This run uses the ASAP7 PDK with modified .lib files. The gates' delay, capacitance and power values were changed, so the results differ from those of the original ASAP7. The other PDK files (.lef, .gds, wire RC) are unchanged.

<file path="src/rtl/mem_access_if.sv">
// Word-organised data-memory bus between the memory-stage controller and the RAM.
// The controller drives the request side; the memory answers with ack/rdata.
interface mem_access_if;
  logic        mem_req;
  logic        mem_we;
  logic [14:0] mem_addr;
  logic [1:0]  mem_be;
  logic [15:0] mem_wdata;
  logic        mem_ack;
  logic [15:0] mem_rdata;

  modport master (
    output mem_req,
    output mem_we,
    output mem_addr,
    output mem_be,
    output mem_wdata,
    input  mem_ack,
    input  mem_rdata
  );

  modport slave (
    input  mem_req,
    input  mem_we,
    input  mem_addr,
    input  mem_be,
    input  mem_wdata,
    output mem_ack,
    output mem_rdata
  );
endinterface

</file>
<file path="src/rtl/mem_access.sv">
// Memory-stage access controller: turns an EX/MEM load/store into a req/ack
// transaction on a big-endian word memory and stalls the pipeline until it ends.
module mem_access #(
  parameter int TIMEOUT = 15
) (
  input  logic                clk,
  input  logic                rst,
  input  logic                inValid,
  input  logic                memRd,
  input  logic                memWrt,
  input  logic                byteMode,
  input  logic [15:0]         ALUResult,
  input  logic [15:0]         op1Val,
  mem_access_if.master        mem,
  output logic [15:0]         memRead,
  output logic                stall,
  output logic                memErr
);

  typedef enum logic [1:0] {
    IDLE = 2'd0,
    BUSY = 2'd1,
    DONE = 2'd2
  } state_t;

  localparam logic [7:0] TMO = 8'(TIMEOUT);

  state_t      state_q;
  logic [7:0]  cnt_q;
  logic        req_q;
  logic        we_q;
  logic [14:0] addr_q;
  logic [1:0]  be_q;
  logic [15:0] wdata_q;
  logic [15:0] rdata_q;
  logic        err_q;

  logic        access;
  logic        misalign;
  logic [1:0]  be_d;
  logic [15:0] wdata_d;
  logic [15:0] load_d;
  logic [7:0]  cnt_d;

  // Byte lane 0 (address bit 0 clear) is the high byte of the word.
  function automatic logic [1:0] lane_be(input logic bm, input logic a0);
    if (!bm)    return 2'b11;
    else if (a0) return 2'b01;
    else         return 2'b10;
  endfunction

  function automatic logic [15:0] load_extract(input logic [15:0] w, input logic [1:0] be);
    case (be)
      2'b10:   return {{8{w[15]}}, w[15:8]};
      2'b01:   return {{8{w[7]}}, w[7:0]};
      default: return w;
    endcase
  endfunction

  always_comb begin
    access   = inValid & (memRd | memWrt);
    misalign = ~byteMode & ALUResult[0];
    be_d     = lane_be(byteMode, ALUResult[0]);
    wdata_d  = byteMode ? {op1Val[7:0], op1Val[7:0]} : op1Val;
    load_d   = load_extract(mem.mem_rdata, be_q);
    cnt_d    = cnt_q + 8'd1;
  end

  always_ff @(posedge clk or negedge rst) begin
    if (!rst) begin
      state_q <= IDLE;
      cnt_q   <= '0;
      req_q   <= 1'b0;
      we_q    <= 1'b0;
      addr_q  <= '0;
      be_q    <= '0;
      wdata_q <= '0;
      rdata_q <= '0;
      err_q   <= 1'b0;
    end else begin
      err_q <= 1'b0;
      case (state_q)
        IDLE: begin
          if (access) begin
            if (misalign) begin
              err_q   <= 1'b1;
              rdata_q <= '0;
            end else begin
              // A set memWrt wins over memRd: the access becomes a store.
              req_q   <= 1'b1;
              we_q    <= memWrt;
              addr_q  <= ALUResult[15:1];
              be_q    <= be_d;
              wdata_q <= wdata_d;
              cnt_q   <= '0;
              state_q <= BUSY;
            end
          end
        end
        BUSY: begin
          if (mem.mem_ack) begin
            req_q   <= 1'b0;
            state_q <= DONE;
            if (!we_q) rdata_q <= load_d;
          end else begin
            cnt_q <= cnt_d;
            if (cnt_d == TMO) begin
              req_q   <= 1'b0;
              err_q   <= 1'b1;
              rdata_q <= '0;
              state_q <= DONE;
            end
          end
        end
        DONE: begin
          state_q <= IDLE;
        end
        default: begin
          state_q <= IDLE;
        end
      endcase
    end
  end

  // Gated by rst so an in-flight access releases the pipeline during reset.
  assign stall = rst & (((state_q == IDLE) & access & ~misalign) | (state_q == BUSY));

  assign mem.mem_req   = req_q;
  assign mem.mem_we    = we_q;
  assign mem.mem_addr  = addr_q;
  assign mem.mem_be    = be_q;
  assign mem.mem_wdata = wdata_q;
  assign memRead       = rdata_q;
  assign memErr        = err_q;

endmodule

</file>
<file path="src/flat_wrapper.sv">
// flat-port wrapper written by rule: the top's interface ports become plain ports
module mem_access_flat 
#(
  parameter int TIMEOUT = 15
)
  (clk, rst, inValid, memRd, memWrt, byteMode, ALUResult, op1Val, memRead, stall, memErr, mem_mem_req, mem_mem_we, mem_mem_addr, mem_mem_be, mem_mem_wdata, mem_mem_ack, mem_mem_rdata);
  mem_access_if mem_i ();
  input  logic clk;
  input  logic rst;
  input  logic inValid;
  input  logic memRd;
  input  logic memWrt;
  input  logic byteMode;
  input  logic [15:0] ALUResult;
  input  logic [15:0] op1Val;
  output logic [15:0] memRead;
  output logic stall;
  output logic memErr;
  output wire logic [$bits(mem_i.mem_req)-1:0] mem_mem_req;
  output wire logic [$bits(mem_i.mem_we)-1:0] mem_mem_we;
  output wire logic [$bits(mem_i.mem_addr)-1:0] mem_mem_addr;
  output wire logic [$bits(mem_i.mem_be)-1:0] mem_mem_be;
  output wire logic [$bits(mem_i.mem_wdata)-1:0] mem_mem_wdata;
  input wire logic [$bits(mem_i.mem_ack)-1:0] mem_mem_ack;
  input wire logic [$bits(mem_i.mem_rdata)-1:0] mem_mem_rdata;
  assign mem_mem_req = mem_i.mem_req;
  assign mem_mem_we = mem_i.mem_we;
  assign mem_mem_addr = mem_i.mem_addr;
  assign mem_mem_be = mem_i.mem_be;
  assign mem_mem_wdata = mem_i.mem_wdata;
  assign mem_i.mem_ack = mem_mem_ack;
  assign mem_i.mem_rdata = mem_mem_rdata;
  mem_access #(.TIMEOUT(TIMEOUT)) u_core (.clk(clk), .rst(rst), .inValid(inValid), .memRd(memRd), .memWrt(memWrt), .byteMode(byteMode), .ALUResult(ALUResult), .op1Val(op1Val), .mem(mem_i), .memRead(memRead), .stall(stall), .memErr(memErr));
endmodule
</file>
<file path="config.mk">
export PLATFORM = asap7
export DESIGN_NAME = mem_access_flat
export DESIGN_NICKNAME = d
export VERILOG_FILES = /design/src/rtl/mem_access_if.sv /design/src/rtl/mem_access.sv /design/src/flat_wrapper.sv
export SDC_FILE = /design/constraint.sdc
export NUM_CORES = 1
export LEC_CHECK = 0
export BUFFER_PORTS_ARGS = -buffer_cell BUFx2_ASAP7_75t_R
export CORE_ASPECT_RATIO = 0.9
export CORE_MARGIN = 1
export CORE_UTILIZATION = 55
export CORNER = TC
export CTS_CLUSTER_DIAMETER = 15
export DETAILED_ROUTE_END_ITERATION = 8
export HOLD_SLACK_MARGIN = 2.0
export PLACE_DENSITY = 0.84
export REMOVE_ABC_BUFFERS = 1
export SYNTH_ARGS = -nofsm -noshare
export SYNTH_HDL_FRONTEND = slang
export SYNTH_SLANG_ARGS = --single-unit
export TC_NLDM_LIB_FILES = /design/modified/asap7sc7p5t_AO_RVT_TT_nldm_211120.lib /design/modified/asap7sc7p5t_INVBUF_RVT_TT_nldm_220122.lib /design/modified/asap7sc7p5t_OA_RVT_TT_nldm_211120.lib /design/modified/asap7sc7p5t_SIMPLE_RVT_TT_nldm_211120.lib /design/modified/asap7sc7p5t_SEQ_RVT_TT_nldm_220123.lib
</file>
<file path="constraint.sdc">
# times in ps, capacitances in fF
create_clock -name clk -period 390 [get_ports clk]
set_input_delay 19.5 -clock clk [delete_from_list [all_inputs] [get_ports clk]]
set_output_delay 19.5 -clock clk [all_outputs]
set_load 0.5 [all_outputs]
</file>
<file path="asap7_excerpts/config.mk">
# Some lines of asap7/config.mk
# The design's config.mk overrides what is set with ?=.
export DONT_USE_CELLS          = *x1p*_ASAP7* *xp*_ASAP7*
export DONT_USE_CELLS          += SDF* ICG*
export IO_PLACER_H             ?= M4
export IO_PLACER_V             ?= M5
export MIN_ROUTING_LAYER       ?= M2
export MIN_CLK_ROUTING_LAYER   ?= M4
export MAX_ROUTING_LAYER       ?= M7
</file>
<file path="asap7_excerpts/tech.lef">
# Some lines of asap7/lef/asap7_tech_1x_201209.lef
LAYER M1
  TYPE ROUTING ;
  DIRECTION VERTICAL ;
  PITCH 0.036 ;
  WIDTH 0.018 ;
END M1
LAYER M2
  TYPE ROUTING ;
  DIRECTION HORIZONTAL ;
  WIDTH 0.018 ;
  PITCH 0.045 0.036 ;
END M2
LAYER M3
  TYPE ROUTING ;
  DIRECTION VERTICAL ;
  PITCH 0.036 ;
  WIDTH 0.018 ;
END M3
LAYER M4
  TYPE ROUTING ;
  DIRECTION HORIZONTAL ;
  PITCH 0.048 ;
  WIDTH 0.024 ;
END M4
LAYER M5
  TYPE ROUTING ;
  DIRECTION VERTICAL ;
  PITCH 0.048 ;
  WIDTH 0.024 ;
END M5
LAYER M6
  TYPE ROUTING ;
  DIRECTION HORIZONTAL ;
  PITCH 0.064 ;
  WIDTH 0.032 ;
END M6
LAYER M7
  TYPE ROUTING ;
  DIRECTION VERTICAL ;
  PITCH 0.064 ;
  WIDTH 0.032 ;
  TYPE ROUTING ;
  DIRECTION VERTICAL ;
END M7
# Some lines of asap7/lef/asap7sc7p5t_28_R_1x_220121a.lef
SITE asap7sc7p5t
  CLASS CORE ;
  SIZE 0.054 BY 0.270 ;
END asap7sc7p5t
</file>
<file path="asap7_excerpts/setRC.tcl">
# Some lines of asap7/setRC.tcl
# Resistance in kohm and capacitance in fF, per um of wire. Final timing uses extracted values instead.
set_layer_rc -layer M2 -resistance 4.62311E-02 -capacitance 1.84542E-01
set_layer_rc -layer M3 -resistance 3.63251E-02 -capacitance 1.53955E-01
set_layer_rc -layer M4 -resistance 2.03083E-02 -capacitance 1.89434E-01
set_layer_rc -layer M5 -resistance 1.93005E-02 -capacitance 1.71593E-01
set_layer_rc -layer M6 -resistance 1.18619E-02 -capacitance 1.76146E-01
set_layer_rc -layer M7 -resistance 1.25311E-02 -capacitance 1.47030E-01
set_wire_rc -signal -resistance 3.23151E-02 -capacitance 1.73323E-01
set_wire_rc -clock -resistance 5.13971E-02 -capacitance 1.44549E-01
</file>
<file path="asap7_excerpts/modified/cells.lib">
/* modified .lib (not the original values) */
/* Excerpt of the modified library that the flow read. Cells: for some kinds of gate, the type with
   the most total area after synthesis of the first run. Some cells of the worst setup path after
   layout of the first run are included. Some of that path's arcs have their delay table, with only
   the index points near the path's slews and loads. The other tables are samples, cut to their
   first index points. Units and nominal conditions, the same in each file, are given once.
   Everything else is left out. */
/* /design/modified/asap7sc7p5t_AO_RVT_TT_nldm_211120.lib (modified) */
library (asap7sc7p5t_AO_RVT_TT_nldm_211120) {
  delay_model : table_lookup;
  capacitive_load_unit (1,ff);
  leakage_power_unit : "1pW";
  time_unit : "1ps";
  voltage_unit : "1V";
  nom_voltage : 0.7;
  lu_table_template (delay_template_7x7_x1) {
    variable_1 : input_net_transition;
    variable_2 : total_output_net_capacitance;
  }
  cell (AO21x1_ASAP7_75t_R) {
    area : 0.08748;
    leakage_power () {
      value : 95.8531;
    }
    pin (Y) {
      direction : output;
      function : "(A1 * A2) + (B)";
    }
    pin (A1) {
      direction : input;
      capacitance : 0.66167;
    }
    pin (A2) {
      direction : input;
      capacitance : 0.678324;
    }
    pin (B) {
      direction : input;
      capacitance : 0.679177;
    }
  }
  cell (AO21x2_ASAP7_75t_R) {
    area : 0.10206;
    pin (Y) {
      direction : output;
      function : "(A1 * A2) + (B)";
      timing () {
        related_pin : "A1";
        timing_sense : positive_unate;
        timing_type : combinational;
        cell_rise (delay_template_7x7_x1) {
          index_1 ("80, 160");
          index_2 ("1.44, 2.88");
          values ( \
            "27.8724, 31.0799", \
            "34.4154, 37.7939" \
          );
        }
      }
    }
    pin (A1) {
      direction : input;
      capacitance : 0.662043;
    }
    pin (A2) {
      direction : input;
      capacitance : 0.680442;
    }
    pin (B) {
      direction : input;
      capacitance : 0.681211;
    }
  }
}
/* /design/modified/asap7sc7p5t_INVBUF_RVT_TT_nldm_220122.lib (modified) */
library (asap7sc7p5t_INVBUF_RVT_TT_nldm_211120) {
  lu_table_template (delay_template_7x7_x1) {
    variable_1 : input_net_transition;
    variable_2 : total_output_net_capacitance;
  }
  cell (BUFx2_ASAP7_75t_R) {
    area : 0.0729;
    leakage_power () {
      value : 96.8625;
    }
    pin (Y) {
      direction : output;
      function : "A";
      timing () {
        related_pin : "A";
        timing_sense : positive_unate;
        timing_type : combinational;
        cell_rise (delay_template_7x7_x1) {
          index_1 ("5, 10, 20");
          index_2 ("1.44, 2.88, 5.76");
          values ( \
            "10.969, 13.1166, 16.9866", \
            "12.1204, 14.2229, 18.1638", \
            "14.2129, 16.3296, 20.1825" \
          );
        }
      }
    }
    pin (A) {
      direction : input;
      capacitance : 0.539622;
    }
  }
  cell (INVx1_ASAP7_75t_R) {
    area : 0.04374;
    leakage_power () {
      value : 78.7846;
    }
    pin (Y) {
      direction : output;
      function : "!A";
      timing () {
        related_pin : "A";
        timing_sense : negative_unate;
        timing_type : combinational;
        cell_rise (delay_template_7x7_x1) {
          index_1 ("5, 10");
          index_2 ("0.72, 1.44, 2.88");
          values ( \
            "4.3515, 6.19999, 9.81256", \
            "5.4806, 7.31802, 10.9071" \
          );
        }
      }
    }
    pin (A) {
      direction : input;
      capacitance : 0.756312;
    }
  }
}
/* /design/modified/asap7sc7p5t_OA_RVT_TT_nldm_211120.lib (modified) */
library (asap7sc7p5t_OA_RVT_TT_nldm_211120) {
  lu_table_template (delay_template_7x7_x1) {
    variable_1 : input_net_transition;
    variable_2 : total_output_net_capacitance;
  }
  power_lut_template (power_template_7x7_x1) {
    variable_1 : input_transition_time;
    variable_2 : total_output_net_capacitance;
  }
  cell (OA211x2_ASAP7_75t_R) {
    area : 0.11664;
    pin (Y) {
      direction : output;
      function : "(A1 * B * C) + (A2 * B * C)";
      timing () {
        related_pin : "A2";
        timing_sense : positive_unate;
        timing_type : combinational;
        cell_fall (delay_template_7x7_x1) {
          index_1 ("20, 40");
          index_2 ("11.52, 23.04, 46.08");
          values ( \
            "37.5273, 50.4183, 75.3476", \
            "41.7001, 54.7083, 79.695" \
          );
        }
      }
    }
    pin (A1) {
      direction : input;
      capacitance : 0.63452;
    }
    pin (A2) {
      direction : input;
      capacitance : 0.67198;
    }
    pin (B) {
      direction : input;
      capacitance : 0.511956;
    }
    pin (C) {
      direction : input;
      capacitance : 0.52579;
    }
  }
  cell (OA21x2_ASAP7_75t_R) {
    area : 0.10206;
    leakage_power () {
      value : 160.04;
    }
    pin (Y) {
      direction : output;
      function : "(A1 * B) + (A2 * B)";
      internal_power () {
        related_pin : "B";
        when : "(!A1 * A2)";
        rise_power (power_template_7x7_x1) {
          index_1 ("5, 10");
          index_2 ("1.44, 2.88");
          values ( \
            "0.300356, 0.31487", \
            "0.293953, 0.30803" \
          );
        }
      }
    }
    pin (A1) {
      direction : input;
      capacitance : 0.721089;
    }
    pin (A2) {
      direction : input;
      capacitance : 0.760358;
    }
    pin (B) {
      direction : input;
      capacitance : 0.74445;
    }
  }
}
/* /design/modified/asap7sc7p5t_SIMPLE_RVT_TT_nldm_211120.lib (modified) */
library (asap7sc7p5t_SIMPLE_RVT_TT_nldm_211120) {
  lu_table_template (delay_template_7x7_x1) {
    variable_1 : input_net_transition;
    variable_2 : total_output_net_capacitance;
  }
  power_lut_template (power_template_7x7_x1) {
    variable_1 : input_transition_time;
    variable_2 : total_output_net_capacitance;
  }
  cell (AND3x1_ASAP7_75t_R) {
    area : 0.08748;
    leakage_power () {
      value : 108.821;
    }
    pin (Y) {
      direction : output;
      function : "(A * B * C)";
      timing () {
        related_pin : "A";
        timing_sense : positive_unate;
        timing_type : combinational;
        cell_rise (delay_template_7x7_x1) {
          index_1 ("5, 10");
          index_2 ("0.72, 1.44");
          values ( \
            "19.2748, 22.6033", \
            "20.4151, 23.7853" \
          );
        }
      }
      internal_power () {
        related_pin : "C";
        rise_power (power_template_7x7_x1) {
          index_1 ("5, 10");
          index_2 ("0.72, 1.44, 2.88");
          values ( \
            "0.14134, 0.147506, 0.154132", \
            "0.136692, 0.142575, 0.149242" \
          );
        }
      }
    }
    pin (A) {
      direction : input;
      capacitance : 0.654628;
    }
    pin (B) {
      direction : input;
      capacitance : 0.613847;
    }
    pin (C) {
      direction : input;
      capacitance : 0.613042;
    }
  }
  cell (NAND2x1_ASAP7_75t_R) {
    area : 0.08748;
    leakage_power () {
      value : 130.467;
    }
    pin (Y) {
      direction : output;
      function : "(!A) + (!B)";
      timing () {
        related_pin : "A";
        timing_sense : negative_unate;
        timing_type : combinational;
        cell_rise (delay_template_7x7_x1) {
          index_1 ("5, 10");
          index_2 ("0.72, 1.44");
          values ( \
            "6.53757, 8.40502", \
            "7.61827, 9.54702" \
          );
        }
      }
    }
    pin (A) {
      direction : input;
      capacitance : 1.0595;
    }
    pin (B) {
      direction : input;
      capacitance : 1.05965;
    }
  }
  cell (NOR2x2_ASAP7_75t_R) {
    area : 0.1458;
    leakage_power () {
      value : 136.225;
    }
    pin (Y) {
      direction : output;
      function : "(!A * !B)";
      timing () {
        related_pin : "A";
        timing_sense : negative_unate;
        timing_type : combinational;
        cell_rise (delay_template_7x7_x1) {
          index_1 ("20, 40, 80");
          index_2 ("11.52, 23.04, 46.08");
          values ( \
            "35.6649, 59.5379, 107.217", \
            "41.3099, 65.2005, 113.013", \
            "51.1968, 76.6482, 124.397" \
          );
        }
      }
    }
    pin (A) {
      direction : input;
      capacitance : 2.2011;
    }
    pin (B) {
      direction : input;
      capacitance : 2.33795;
    }
  }
  cell (OR3x1_ASAP7_75t_R) {
    area : 0.08748;
    leakage_power () {
      value : 130.398;
    }
    pin (Y) {
      direction : output;
      function : "(A) + (B) + (C)";
      timing () {
        related_pin : "C";
        timing_sense : positive_unate;
        timing_type : combinational;
        cell_fall (delay_template_7x7_x1) {
          index_1 ("10, 20, 40");
          index_2 ("1.44, 2.88, 5.76");
          values ( \
            "34.9578, 41.3245, 52.3053", \
            "37.1871, 43.5275, 54.5442", \
            "41.171, 47.5553, 58.541" \
          );
        }
      }
    }
    pin (A) {
      direction : input;
      capacitance : 0.839943;
    }
    pin (B) {
      direction : input;
      capacitance : 0.785348;
    }
    pin (C) {
      direction : input;
      capacitance : 0.785754;
    }
  }
  cell (OR5x2_ASAP7_75t_R) {
    area : 0.13122;
    pin (Y) {
      direction : output;
      function : "(A) + (B) + (C) + (D) + (E)";
      timing () {
        related_pin : "A";
        timing_sense : positive_unate;
        timing_type : combinational;
        cell_fall (delay_template_7x7_x1) {
          index_1 ("20, 40, 80");
          index_2 ("2.88, 5.76, 11.52");
          values ( \
            "59.142, 67.837, 81.7084", \
            "64.3864, 73.0861, 86.9206", \
            "75.9115, 84.6353, 98.4361" \
          );
        }
      }
    }
    pin (A) {
      direction : input;
      capacitance : 0.734289;
    }
    pin (B) {
      direction : input;
      capacitance : 0.666659;
    }
    pin (C) {
      direction : input;
      capacitance : 0.66404;
    }
    pin (D) {
      direction : input;
      capacitance : 0.666196;
    }
    pin (E) {
      direction : input;
      capacitance : 0.718794;
    }
  }
  cell (TIEHIx1_ASAP7_75t_R) {
    area : 0.04374;
    leakage_power () {
      value : 0.657625;
    }
    pin (H) {
      direction : output;
      function : "1";
    }
  }
  cell (XNOR2x2_ASAP7_75t_R) {
    area : 0.16038;
    leakage_power () {
      value : 224.71;
    }
    pin (Y) {
      direction : output;
      function : "(A * B) + (!A * !B)";
      timing () {
        related_pin : "A";
        timing_sense : positive_unate;
        timing_type : combinational;
        when : "B";
        cell_rise (delay_template_7x7_x1) {
          index_1 ("5, 10");
          index_2 ("1.44, 2.88, 5.76");
          values ( \
            "23.0144, 26.8985, 33.5685", \
            "24.2279, 28.1114, 34.7828" \
          );
        }
      }
    }
    pin (A) {
      direction : input;
      capacitance : 1.20609;
    }
    pin (B) {
      direction : input;
      capacitance : 1.16603;
    }
  }
}
/* /design/modified/asap7sc7p5t_SEQ_RVT_TT_nldm_220123.lib (modified) */
library (asap7sc7p5t_SEQ_RVT_TT_nldm_220123) {
  lu_table_template (delay_template_7x7) {
    variable_1 : input_net_transition;
    variable_2 : total_output_net_capacitance;
  }
  power_lut_template (passive_power_template_7x1) {
    variable_1 : input_transition_time;
  }
  cell (DFFASRHQNx1_ASAP7_75t_R) {
    area : 0.37908;
    leakage_power () {
      value : 429.947;
    }
    pin (QN) {
      direction : output;
      function : "IQN";
      timing () {
        related_pin : "CLK";
        timing_sense : non_unate;
        timing_type : rising_edge;
        cell_fall (delay_template_7x7) {
          index_1 ("20, 40");
          index_2 ("2.88, 5.76, 11.52, 23.04");
          values ( \
            "41.9376, 49.7279, 62.2682, 84.7571", \
            "45.2249, 53.0175, 65.5667, 88.0382" \
          );
        }
      }
    }
    pin (CLK) {
      direction : input;
      capacitance : 0.578624;
      internal_power () {
        when : "(!D * !RESETN * !SETN * !QN)";
        rise_power (passive_power_template_7x1) {
          index_1 ("5, 10, 20");
          values ( \
            "0.499316, 0.493882, 0.484756" \
          );
        }
      }
    }
    pin (D) {
      direction : input;
      capacitance : 0.702099;
    }
    pin (RESETN) {
      direction : input;
      capacitance : 0.924737;
    }
    pin (SETN) {
      direction : input;
      capacitance : 1.34931;
    }
    ff (IQN,IQNN) {
      clear : "!SETN";
      clocked_on : "CLK";
      next_state : "!D";
      preset : "!RESETN";
    }
  }
}
</file>
(results with the modified .lib)
# Word-level counts from Yosys, hierarchy flattened

Cells that the tools add are included.

$add $sub $neg: 1
Eq/ne operators: 10
Multiplexer cells: 29
Bitwise operators: 9
Reductions and logical operators: 7

Operator list:

| operator                                                               | number |
|---|---|
| 16-bit two-way mux                                                     | 6 |
| 16-bit case mux with 2 select lines                                    | 2 |
| 8-bit two-way mux                                                      | 3 |
| 8-bit case mux with 2 select lines                                     | 1 |
| 2-bit two-way mux                                                      | 6 |
| 8-bit by 1-bit adder with 8-bit output (second input constant)         | 1 |
| 8-bit by 4-bit equality test with 1-bit output (second input constant) | 1 |
| 1-bit two-way mux                                                      | 8 |
| 4-bit AND reduction                                                    | 2 |
| 3-bit AND reduction                                                    | 2 |
| 1-bit AND                                                              | 5 |
| 5-bit AND reduction                                                    | 1 |
| 2-bit by 1-bit equality test with 1-bit output (second input constant) | 2 |
| 2-bit by 1-bit != test with 1-bit output (second input constant)       | 2 |
| 2-bit != test (second input constant)                                  | 2 |
| 1-bit case mux with 2 select lines                                     | 2 |
| 2-bit case mux with 2 select lines                                     | 1 |
| 3-bit by 2-bit != test with 1-bit output (second input constant)       | 1 |
| 3-bit != test (second input constant)                                  | 1 |
| 2-bit equality test (second input constant)                            | 1 |
| 2-bit logical NOT                                                      | 1 |
| 1-bit NOT                                                              | 2 |
| 1-bit OR                                                               | 2 |
| 2-bit nonzero test                                                     | 1 |

Flip-flop bits (word level): 62
Input port bits: 55
Logic and storage cells: 65

# Longest topological paths before layout

Gate-level depths: netlist of the first run.

Depth in word-level cells: 6
Depth in mapped cells: 8

# Worst setup path after synthesis of the first run

No wires, ideal clock.

Path kind: register to register
Start point: register u_core.cnt_q[4]
End point: register u_core.rdata_q[14] (netlist: u_core.memRead[14])
Arrival time: 252.6 ps
Data required time: 379.2 ps
Path slack: 126.6 ps
Stages on the path, launching flop included: 8
Path buffers: 2
Period minus slack after synthesis: 263.4 ps
Cell sequence: DFFASRHQNx1 > OR5x2 > OR3x1 > OA211x2 > BUFx6f > NOR2x2 > BUFx6f > AO21x2

Cells in the longest elaborated chain, start to end: 4

Ends and longest elaborated chain:

| item                                                      | RTL line          | text |
|---|---|---|
| start: declaration                                        | mem_access.sv:29  | `logic [7:0] cnt_q;` |
| start signal: assignment                                  | mem_access.sv:106 | `cnt_q <= cnt_d;` |
| 8-bit by 1-bit adder with 8-bit output                    | mem_access.sv:66  | `cnt_d = cnt_q + 8'd1;` |
| 8-bit by 4-bit equality test with 1-bit output            | mem_access.sv:107 | `if (cnt_d == TMO) begin` |
| 3-bit by 2-bit != test with 1-bit output (no source line) | n/a               |  |
| 5-bit AND reduction (no source line)                      | n/a               |  |
| end signal: assignment                                    | mem_access.sv:104 | `if (!we_q) rdata_q <= load_d;` |
| end: declaration                                          | mem_access.sv:35  | `logic [15:0] rdata_q;` |

Every way passes these cells.
A chain may end at the register's enable or synchronous reset.

# Final worst setup path of the first run

Start point: register u_core.cnt_q[0]
End point: register u_core.rdata_q[14] (netlist: u_core.memRead[14])

Same word-level chain as after synthesis.

# The excerpt's cells in the synthesized netlist of the first run

Instances and area:

| cell             | number | area of all instances (µm²) |
|---|---|---|
| DFFASRHQNx1      | 62     | 23.503 |
| OA21x2           | 50     | 5.103 |
| AND3x1           | 38     | 3.324 |
| AO21x1           | 35     | 3.062 |
| INVx1            | 67     | 2.931 |
| BUFx2            | 18     | 1.312 |
| OA211x2          | 10     | 1.166 |
| OR3x1            | 13     | 1.137 |
| NAND2x1          | 12     | 1.050 |
| XNOR2x2          | 1      | 0.160 |
| NOR2x2           | 1      | 0.146 |
| OR5x2            | 1      | 0.131 |
| AO21x2           | 1      | 0.102 |
| TIEHIx1          | 1      | 0.044 |
| other types (14) | 48     | 5.351 |
| total            | 358    | 48.522 |

# Slew, load and delay along the final worst setup path of the first run

Extracted parasitics: loads include the wires, and delays are computed at the effective capacitance, not at the whole load.

Path kind: register to register
Launch clock arrival: 41.4 ps

Arcs:

| cell        | arc     | edge in and out | input wire delay (ps) | input slew (ps) | load capacitance (fF) | cell delay (ps) |
|---|---|---|---|---|---|---|
| DFFASRHQNx1 | CLK->QN | rise->fall      | 0.0                   | 28.3            | 8.32                  | 56.4 |
| OR5x2       | A->Y    | fall->fall      | 0.5                   | 44.3            | 5.20                  | 72.4 |
| OR3x1       | C->Y    | fall->fall      | 0.4                   | 37.6            | 2.87                  | 46.9 |
| OA211x2     | A2->Y   | fall->fall      | 0.2                   | 29.1            | 16.72                 | 43.7 |
| NOR2x2      | A->Y    | fall->rise      | 0.9                   | 47.2            | 14.14                 | 46.2 |
| AO21x2      | A1->Y   | rise->rise      | 2.6                   | 89.4            | 0.81                  | 27.2 |

Arrival time: 339.0 ps
Data required time: 419.9 ps
Path slack: 80.9 ps

(results with the modified .lib)
==> reports/results.ini, run 1 <==
[worst_setup_path]
worstSetupPathType = reg -> reg
r2r_slack_ps = 81
critPathBufInv = 0
crit_path_max_fanout = 17
cp-end-kind = register
critPathCapture = u_core.memRead[14]$_DFFE_PN0P_
worstSetupStartpointType = register
worstRegToRegCells = 5
worst_path_dominant_cell_family = simple AND/OR/NAND/NOR gates
cp_num_cells = 5
cp-startpoint = u_core.cnt_q[0]$_DFFE_PN0P_
worstPathArrival_ps = 339
crit_required_ps = 420
r2r_start = u_core.cnt_q[0]$_DFFE_PN0P_
crit_slowest_cell = OR5x2
reg2reg_to = u_core.memRead[14]$_DFFE_PN0P_
path_cells = OR5x2, OR3x1, OA211x2, NOR2x2, AO21x2
slowest_delay_ps = 72

[floorplanning]
row_count = 32
die_h_um = 10.91
core_area_um2 = 84.91
pin_count = 108
initial_core_util_pct = 57.14
die_x_um = 11.90
die_area_um2 = 129.8

[synth]
avgSynthCellArea_um2 = 0.1355
ys_types = 28
synth.most_common_cell = INVx1
synth_area_leaders = DFFASRHQNx1 48%, OA21x2 11%, AND3x1 6.9%, AO21x1 6.3%, INVx1 6.0%
synth_common_cells = 67 x INVx1, 62 x DFFASRHQNx1, 50 x OA21x2, 38 x AND3x1, 35 x AO21x1
yosysSeqAreaShare_pct = 48.44
async_flop_share_pct = 100.0
ys_seq_elements = 62
netlist_instances = 358
netlist_area_um2 = 48.52
synth_flop_cell = DFFASRHQNx1
synth_area_leader_cell = DFFASRHQNx1
yosys_warnings = 1
synth.top_cell.area_share_pct = 48.44

[drt]
vias = 3954
drt-initial-drc-count = 121
drt.antenna.violating_nets = 0
wl_per_cell_um = 1.753
drt_first_pass_iters = 4
wl_m2_um = 352
dr_wl_m3_um = 497
wl_m4_um = 179
drc_errors = 0
wirelength_um = 1073
viasPerCell = 6.461

[power_and_ir_drop]
powerDensity_mw_per_mm2 = 17830
seqPwrFrac_pct = 48.0
p_leak_uw = 0.04670
ir_drop_uv = 6034
power_switching_uw = 299.7
internal_power_uw = 819.4
p_comb_share_pct = 35.6
power_uw = 1119
p_sw_share_pct = 26.78
power_frac_clock_pct = 16.4

[clock_network]
htreeDepth = 3
ctsResizeCount = 0
clock_path_buffers = 2
ctsRootBufferMaster = BUFx2
path_clk_slew_ps = 28
numCtsBuffers = 9
cts_tree = done
clock-sinks = 62
ctsHoldBuffers = 7
clk_latency_ps = 42
post-cts-setup-buffer-count = 0

[sta]
relSlewSlack_pct = 56.71
hold_viol_final = 0
min_period_over_period_pct = 79.26
setup_tns_ps = 0
setup_viol = 0
report.final.slew_viol_count = 0
max_clock_freq_ghz = 3.235
tightestPinTransition_ps = 138.5
finalCriticalPeriod_ps = 309.1
fin_worst_skew_ps = 4.221
rsz0062_at_grt = false

[global_routing]
grt_pass1_vias = 3622
grt_use_total_pct = 10.20
grt_pass1_wl_um = 1701
grt_max_degree = 37
grt_overflow_total = 0

[placed_design]
dpl.hpwl_um = 785.4
io_buffers = 107
gp_congestion = 0.5535

[job]
drv_cap = 0

[finish]
layout-drive-gt1-share_pct = 42.15
insertedDiodeCount = 0
fin_nets = 598
fin_util_pct = 73.92
syn2layout_area_growth_pct = 29.36

[worst_hold_path]
min_path_type = in -> reg

[run_status]
status = complete, no violations

==> metrics by stage <==
step | std cells | hold WS [ps] | worst slack, ps | instance area, um^2
2_1_floorplan | 396 | 7.226 | 106.5 | 49.18
3_3_place_gp | 571 | 33.02 | 93.19 | 59.19
3_5_place_dp | 571 | 33.51 | 88.81 | 59.19
4_1_cts | 594 | 2.014 | 83.37 | 61.45
5_1_grt | 612 | 2.012 | 74.99 | 62.77
6_report | 612 | 3.030 | 80.90 | 62.77
==> power groups by stage <==
stage,Clock (uW),Combinational [uW],Sequential (uW)
after floorplan,0,277,541
after global placement,0,388,545
after detailed placement,0,392,547
after CTS,184,394,537
after global routing,189,414,542
final,183,398,538
==> area by class of cell <==
class                      count  area [um^2]
tie                           62        2.712
multi-input combinational    205        20.03
clock inverter                 5       0.4520
fill                         433        22.15
inverter                      67        2.931
clock buffer                  11        1.298
timing repair buffer         136        9.973
tap                           64        1.866
sequential                    62        23.50
==> routing by layer <==
layer / track usage [%] / part of all wire (%) / vias to the layer above
M1: - / - / 1494
M2: 23.20 / 33 / 2075
M3: 18.39 / 46 / 330
M4: 5.253 / 17 / 55
M5: 3.914 / 4.0 / 0
M6: 0 / 0 / 0
M7: 0 / 0 / -
==> state kept, by name, indices dropped and copies added (netlist names) <==
name                  cells
u_core.mem.mem_wdata     16
u_core.memRead           16
u_core.mem.mem_addr      15
u_core.cnt_q              8
u_core.mem.mem_be         2
u_core.state_q            2
u_core.mem.mem_req        1
u_core.mem.mem_we         1
u_core.memErr             1
==> cell usage in the layout, fill, tap and decap left out <==
| cell type | n |
|---|---|
| OR4x1 | 2 |
| OAI21x1 | 8 |
| AO21x2 | 1 |
| XOR2x2 | 1 |
| TIEHIx1 | 62 |
| BUFx2 | 141 |
| AND5x1 | 2 |
| AOI22x1 | 1 |
| DFFASRHQNx1 | 62 |
| OR2x2 | 2 |
| AO21x1 | 35 |
| OR5x2 | 1 |
| BUFx3 | 4 |
| OR5x1 | 1 |
| XNOR2x2 | 1 |
| AND2x2 | 12 |
| INVx4 | 2 |
| INVx6 | 1 |
| NOR2x2 | 1 |
| NOR2x1 | 1 |
| NAND2x1 | 12 |
| OAI22x1 | 2 |
| INVx5 | 1 |
| INVx2 | 1 |
| OA211x2 | 10 |
| AND3x1 | 38 |
| OR3x1 | 13 |
| OA21x2 | 50 |
| INVx1 | 67 |
| AND4x1 | 2 |
| AOI21x1 | 9 |
| BUFx16f | 2 |
==> worst min path at each step <==
stage	cells past startpoint	to	from
detailed placement	2	u_core.mem.mem_be[1]$_DFFE_PN0P_	ALUResult[0]
global route	4	u_core.mem.mem_wdata[14]$_DFFE_PN0P_	op1Val[14]
floorplan	0	u_core.cnt_q[0]$_DFFE_PN0P_	rst
CTS	3	u_core.mem.mem_addr[12]$_DFFE_PN0P_	ALUResult[13]
finish	4	u_core.mem.mem_wdata[8]$_DFFE_PN0P_	op1Val[0]
global placement	2	u_core.mem.mem_be[1]$_DFFE_PN0P_	ALUResult[0]
==> logic make-up (layout without fill, tap and decap cells) <==
kind of cell    after synthesis  in the layout  synth area share [%]
simple gates                 87             87                 16.20
compound gates              116            116                 24.43
xor+xnor                      2              2                0.6611
buf+inv                      90            219                 10.19
flops                        62             62                 48.44
other cells                   1             62               0.09014
==> worst reg2reg max path: stages, from the launching register on <==
cell,delay [ps]
DFFASRHQNx1,56
OR5x2,73
OR3x1,47
OA211x2,44
NOR2x2,47
AO21x2,30
(Power assumes the default switching activity.)
==> run 2, diff against run 1 <==
--- a/config.mk
+++ b/config.mk
@@ -5,15 +5,16 @@
 export SDC_FILE = /design/constraint.sdc
 export NUM_CORES = 1
 export LEC_CHECK = 0
+export ABC_AREA = 1
 export BUFFER_PORTS_ARGS = -buffer_cell BUFx2_ASAP7_75t_R
 export CORE_ASPECT_RATIO = 0.9
 export CORE_MARGIN = 1
-export CORE_UTILIZATION = 55
+export CORE_UTILIZATION = 49
 export CORNER = TC
 export CTS_CLUSTER_DIAMETER = 15
 export DETAILED_ROUTE_END_ITERATION = 8
 export HOLD_SLACK_MARGIN = 2.0
-export PLACE_DENSITY = 0.84
+export PLACE_DENSITY = 0.79
 export REMOVE_ABC_BUFFERS = 1
 export SYNTH_ARGS = -nofsm -noshare
 export SYNTH_HDL_FRONTEND = slang
==> constraint.sdc (replaced) <==
# times in ps, capacitances in fF
create_clock -name clk -period 270 [get_ports clk]
set_input_delay 13.5 -clock clk [delete_from_list [all_inputs] [get_ports clk]]
set_output_delay 13.5 -clock clk [all_outputs]
set_load 0.5 [all_outputs]
(results with the modified .lib)
==> reports/results.ini, run 2 <==
[run_status]
status = complete, no violations

[clock_network]
clk_latency_ps = 39
post-cts-setup-buffer-count = 0
ctsResizeCount = 0
clock_path_buffers = 2
clock-sinks = 62
numCtsBuffers = 9
ctsRootBufferMaster = BUFx4
htreeDepth = 3
cts_tree = done
path_clk_slew_ps = 19

[placed_design]
io_buffers = 107
dpl.hpwl_um = 766.5
placed_cells = 610
gp_congestion = 0.5547

[floorplanning]
initial_core_util_pct = 50.83
die_area_um2 = 151.1
row_count = 35
die_x_um = 12.85
die_h_um = 11.76
pin_count = 108
core_area_um2 = 102.1

[power_and_ir_drop]
p_sw_share_pct = 28.98
power_uw = 1817
powerDensity_mw_per_mm2 = 26380
seqPwrFrac_pct = 45.5
power_frac_clock_pct = 15.4
power_switching_uw = 526.4
ir_drop_uv = 13100
p_comb_share_pct = 39.1
p_leak_uw = 0.05368
internal_power_uw = 1290

[global_routing]
grt_use_total_pct = 8.718
grt-busiest-layer = M2
grt_util_m3_pct = 17.24
grt_use_m4_pct = 3.248
grt_max_degree = 71
m2_usage_pct = 19.16
grt_pass1_vias = 3899
grt_pass1_wl_um = 1741
grt_overflow_total = 0

[synth]
synth_area_leader_cell = DFFASRHQNx1
netlist_instances = 385
synth.most_common_cell = INVx1
netlist_area_um2 = 51.88
async_flop_share_pct = 100.0
synth.top_cell.area_share_pct = 45.31
yosysSeqAreaShare_pct = 45.31
ys_seq_elements = 62
avgSynthCellArea_um2 = 0.1347
yosys_warnings = 1
ys_types = 30
synth_area_leaders = DFFASRHQNx1 45%, NAND2x1 12%, OA21x2 6.9%, INVx1 6.8%, NAND3x1 5.6%
synth_flop_cell = DFFASRHQNx1
synth_common_cells = 81 x INVx1, 73 x NAND2x1, 62 x DFFASRHQNx1, 35 x OA21x2, 25 x AO21x1

[finish]
multi_input_area_um2 = 22.42
insertedDiodeCount = 0
fin_nets = 656
fill_cells = 503
seq_area_um2 = 23.50
final_cells = 676
layout.cells.most_common = BUFx2
syn2layout_area_growth_pct = 32.74
most-common-layout-cells = 157 x BUFx2, 81 x INVx1, 73 x NAND2x1
layout-drive-gt1-share_pct = 40.92

[worst_setup_path]
worstPathArrival_ps = 215
crit_path_max_fanout = 70
worstSetupStartpointType = register
crit_required_ps = 257
cp-end-kind = output pin
worstSetupPathType = reg -> out

[job]
drv_cap = 0

[drt]
vias = 3955
viasPerCell = 5.851
wl_m2_um = 360
drt_first_pass_iters = 3
wirelength_um = 1035
dr_wl_m3_um = 492
drt.antenna.violating_nets = 0
wl_per_cell_um = 1.531
wl_m4_um = 136
drc_errors = 0
drt-initial-drc-count = 64

[sta]
tightestPinTransition_ps = 162.6
setup_tns_ps = 0
fin_worst_skew_ps = 2.702
setup_viol = 0
rsz0062_at_grt = false
min_period_over_period_pct = 84.61
finalCriticalPeriod_ps = 228.5
max_clock_freq_ghz = 4.377
hold_viol_final = 0
report.final.slew_viol_count = 0
holdWs_ps = 3.889
relSlewSlack_pct = 49.18

[worst_hold_path]
min_path_type = in -> reg

==> run 2: changes by cell type after synthesis, moves of 4 or more <==
cell     before  now
BUFx2        18   10
OR3x1        13    3
NAND2x2       0    5
INVx2         0    8
NAND2x1      12   73
OA21x2       50   35
NAND3x1       0   18
AO21x1       35   25
OAI21x1       8   24
INVx1        67   81
AND2x2       12    8
AND3x1       38    0
AOI21x1       9    3
==> run 2: per-layer routing <==
layer  up-vias  part of all wire (%)
M3         278                    48
M1        1558                     -
M5           0                   4.4
M6           0                     0
M2        2060                    35
M7           -                     0
M4          59                    13
==> run 2: per-stage QoR <==
step,setup WS [ps],utilization [%],area [um^2]
CTS,26.81,67.40,68.79
detailed placement,55.11,61.89,63.16
floorplan,-69.43,-,52.88
global route,31.10,67.47,68.86
global placement,58.69,61.89,63.16
finish,41.54,67.47,68.86
==> run 2: final cells by class <==
class,instances,share of cell area (%)
sequential,62,34.13
timing repair buffer,160,17.26
inverter,92,6.161
tie,62,3.938
multi-input combinational,214,32.56
clock inverter,5,0.9740
clock buffer,11,2.011
tap,70,2.964
==> run 2: cells by family after synthesis <==
| logic type | Yosys count | synth area share (%) |
|---|---|---|
| and+or+nand+nor | 111 | 22.06 |
| buffers and inverters | 108 | 11.38 |
| AOI/OAI and AO/OA | 101 | 20.55 |
| DFF | 62 | 45.31 |
| xor gates and xnor gates | 2 | 0.6183 |
| other | 1 | 0.08432 |
==> run 2: final timing paths <==
path                                               start                                   end  slack, ps  cells after the start
min in group asynchronous                            rst   u_core.mem.mem_addr[13]$_DFFE_PN0P_          5                      2
hold / removal                                op1Val[15]  u_core.mem.mem_wdata[15]$_DFFE_PN0P_          4                      3
setup reg to reg           u_core.state_q[1]$_DFFE_PN0P_    u_core.mem.mem_addr[5]$_DFFE_PN0P_         50                      7
hold reg to reg            u_core.memRead[5]$_DFFE_PN0P_         u_core.memRead[5]$_DFFE_PN0P_         34                      1
setup / recovery           u_core.state_q[1]$_DFFE_PN0P_                                 stall         42                      9
max in group asynchronous                            rst      u_core.mem.mem_be[0]$_DFFE_PN0P_        193                      3
==> run 2: power by group through the flow <==
| stage | clock (uW) | combinational [uW] | sequential, uW |
|---|---|---|---|
| global placement | 0 | 690 | 836 |
| detailed placement | 0 | 696 | 838 |
| CTS | 284 | 713 | 826 |
| finish | 280 | 710 | 826 |
| floorplan | 0 | 501 | 828 |
| global route | 293 | 742 | 832 |
==> run 2: worst max-delay path: stages, from the launching register on <==
cell	delay, ps
DFFASRHQNx1	44
NAND2x1	16
INVx1	10
NAND2x1	10
OR2x2	25
BUFx6f	21
INVx1	18
OAI21x1	10
INVx1	6
BUFx2	11
==> run 2: what timing repair did <==
item | 4_1_cts | 5_1_grt
endpoints found under the hold margin | 36 | 1
setup endpoints to repair | 0 | 0
hold buffers | 49 | 1
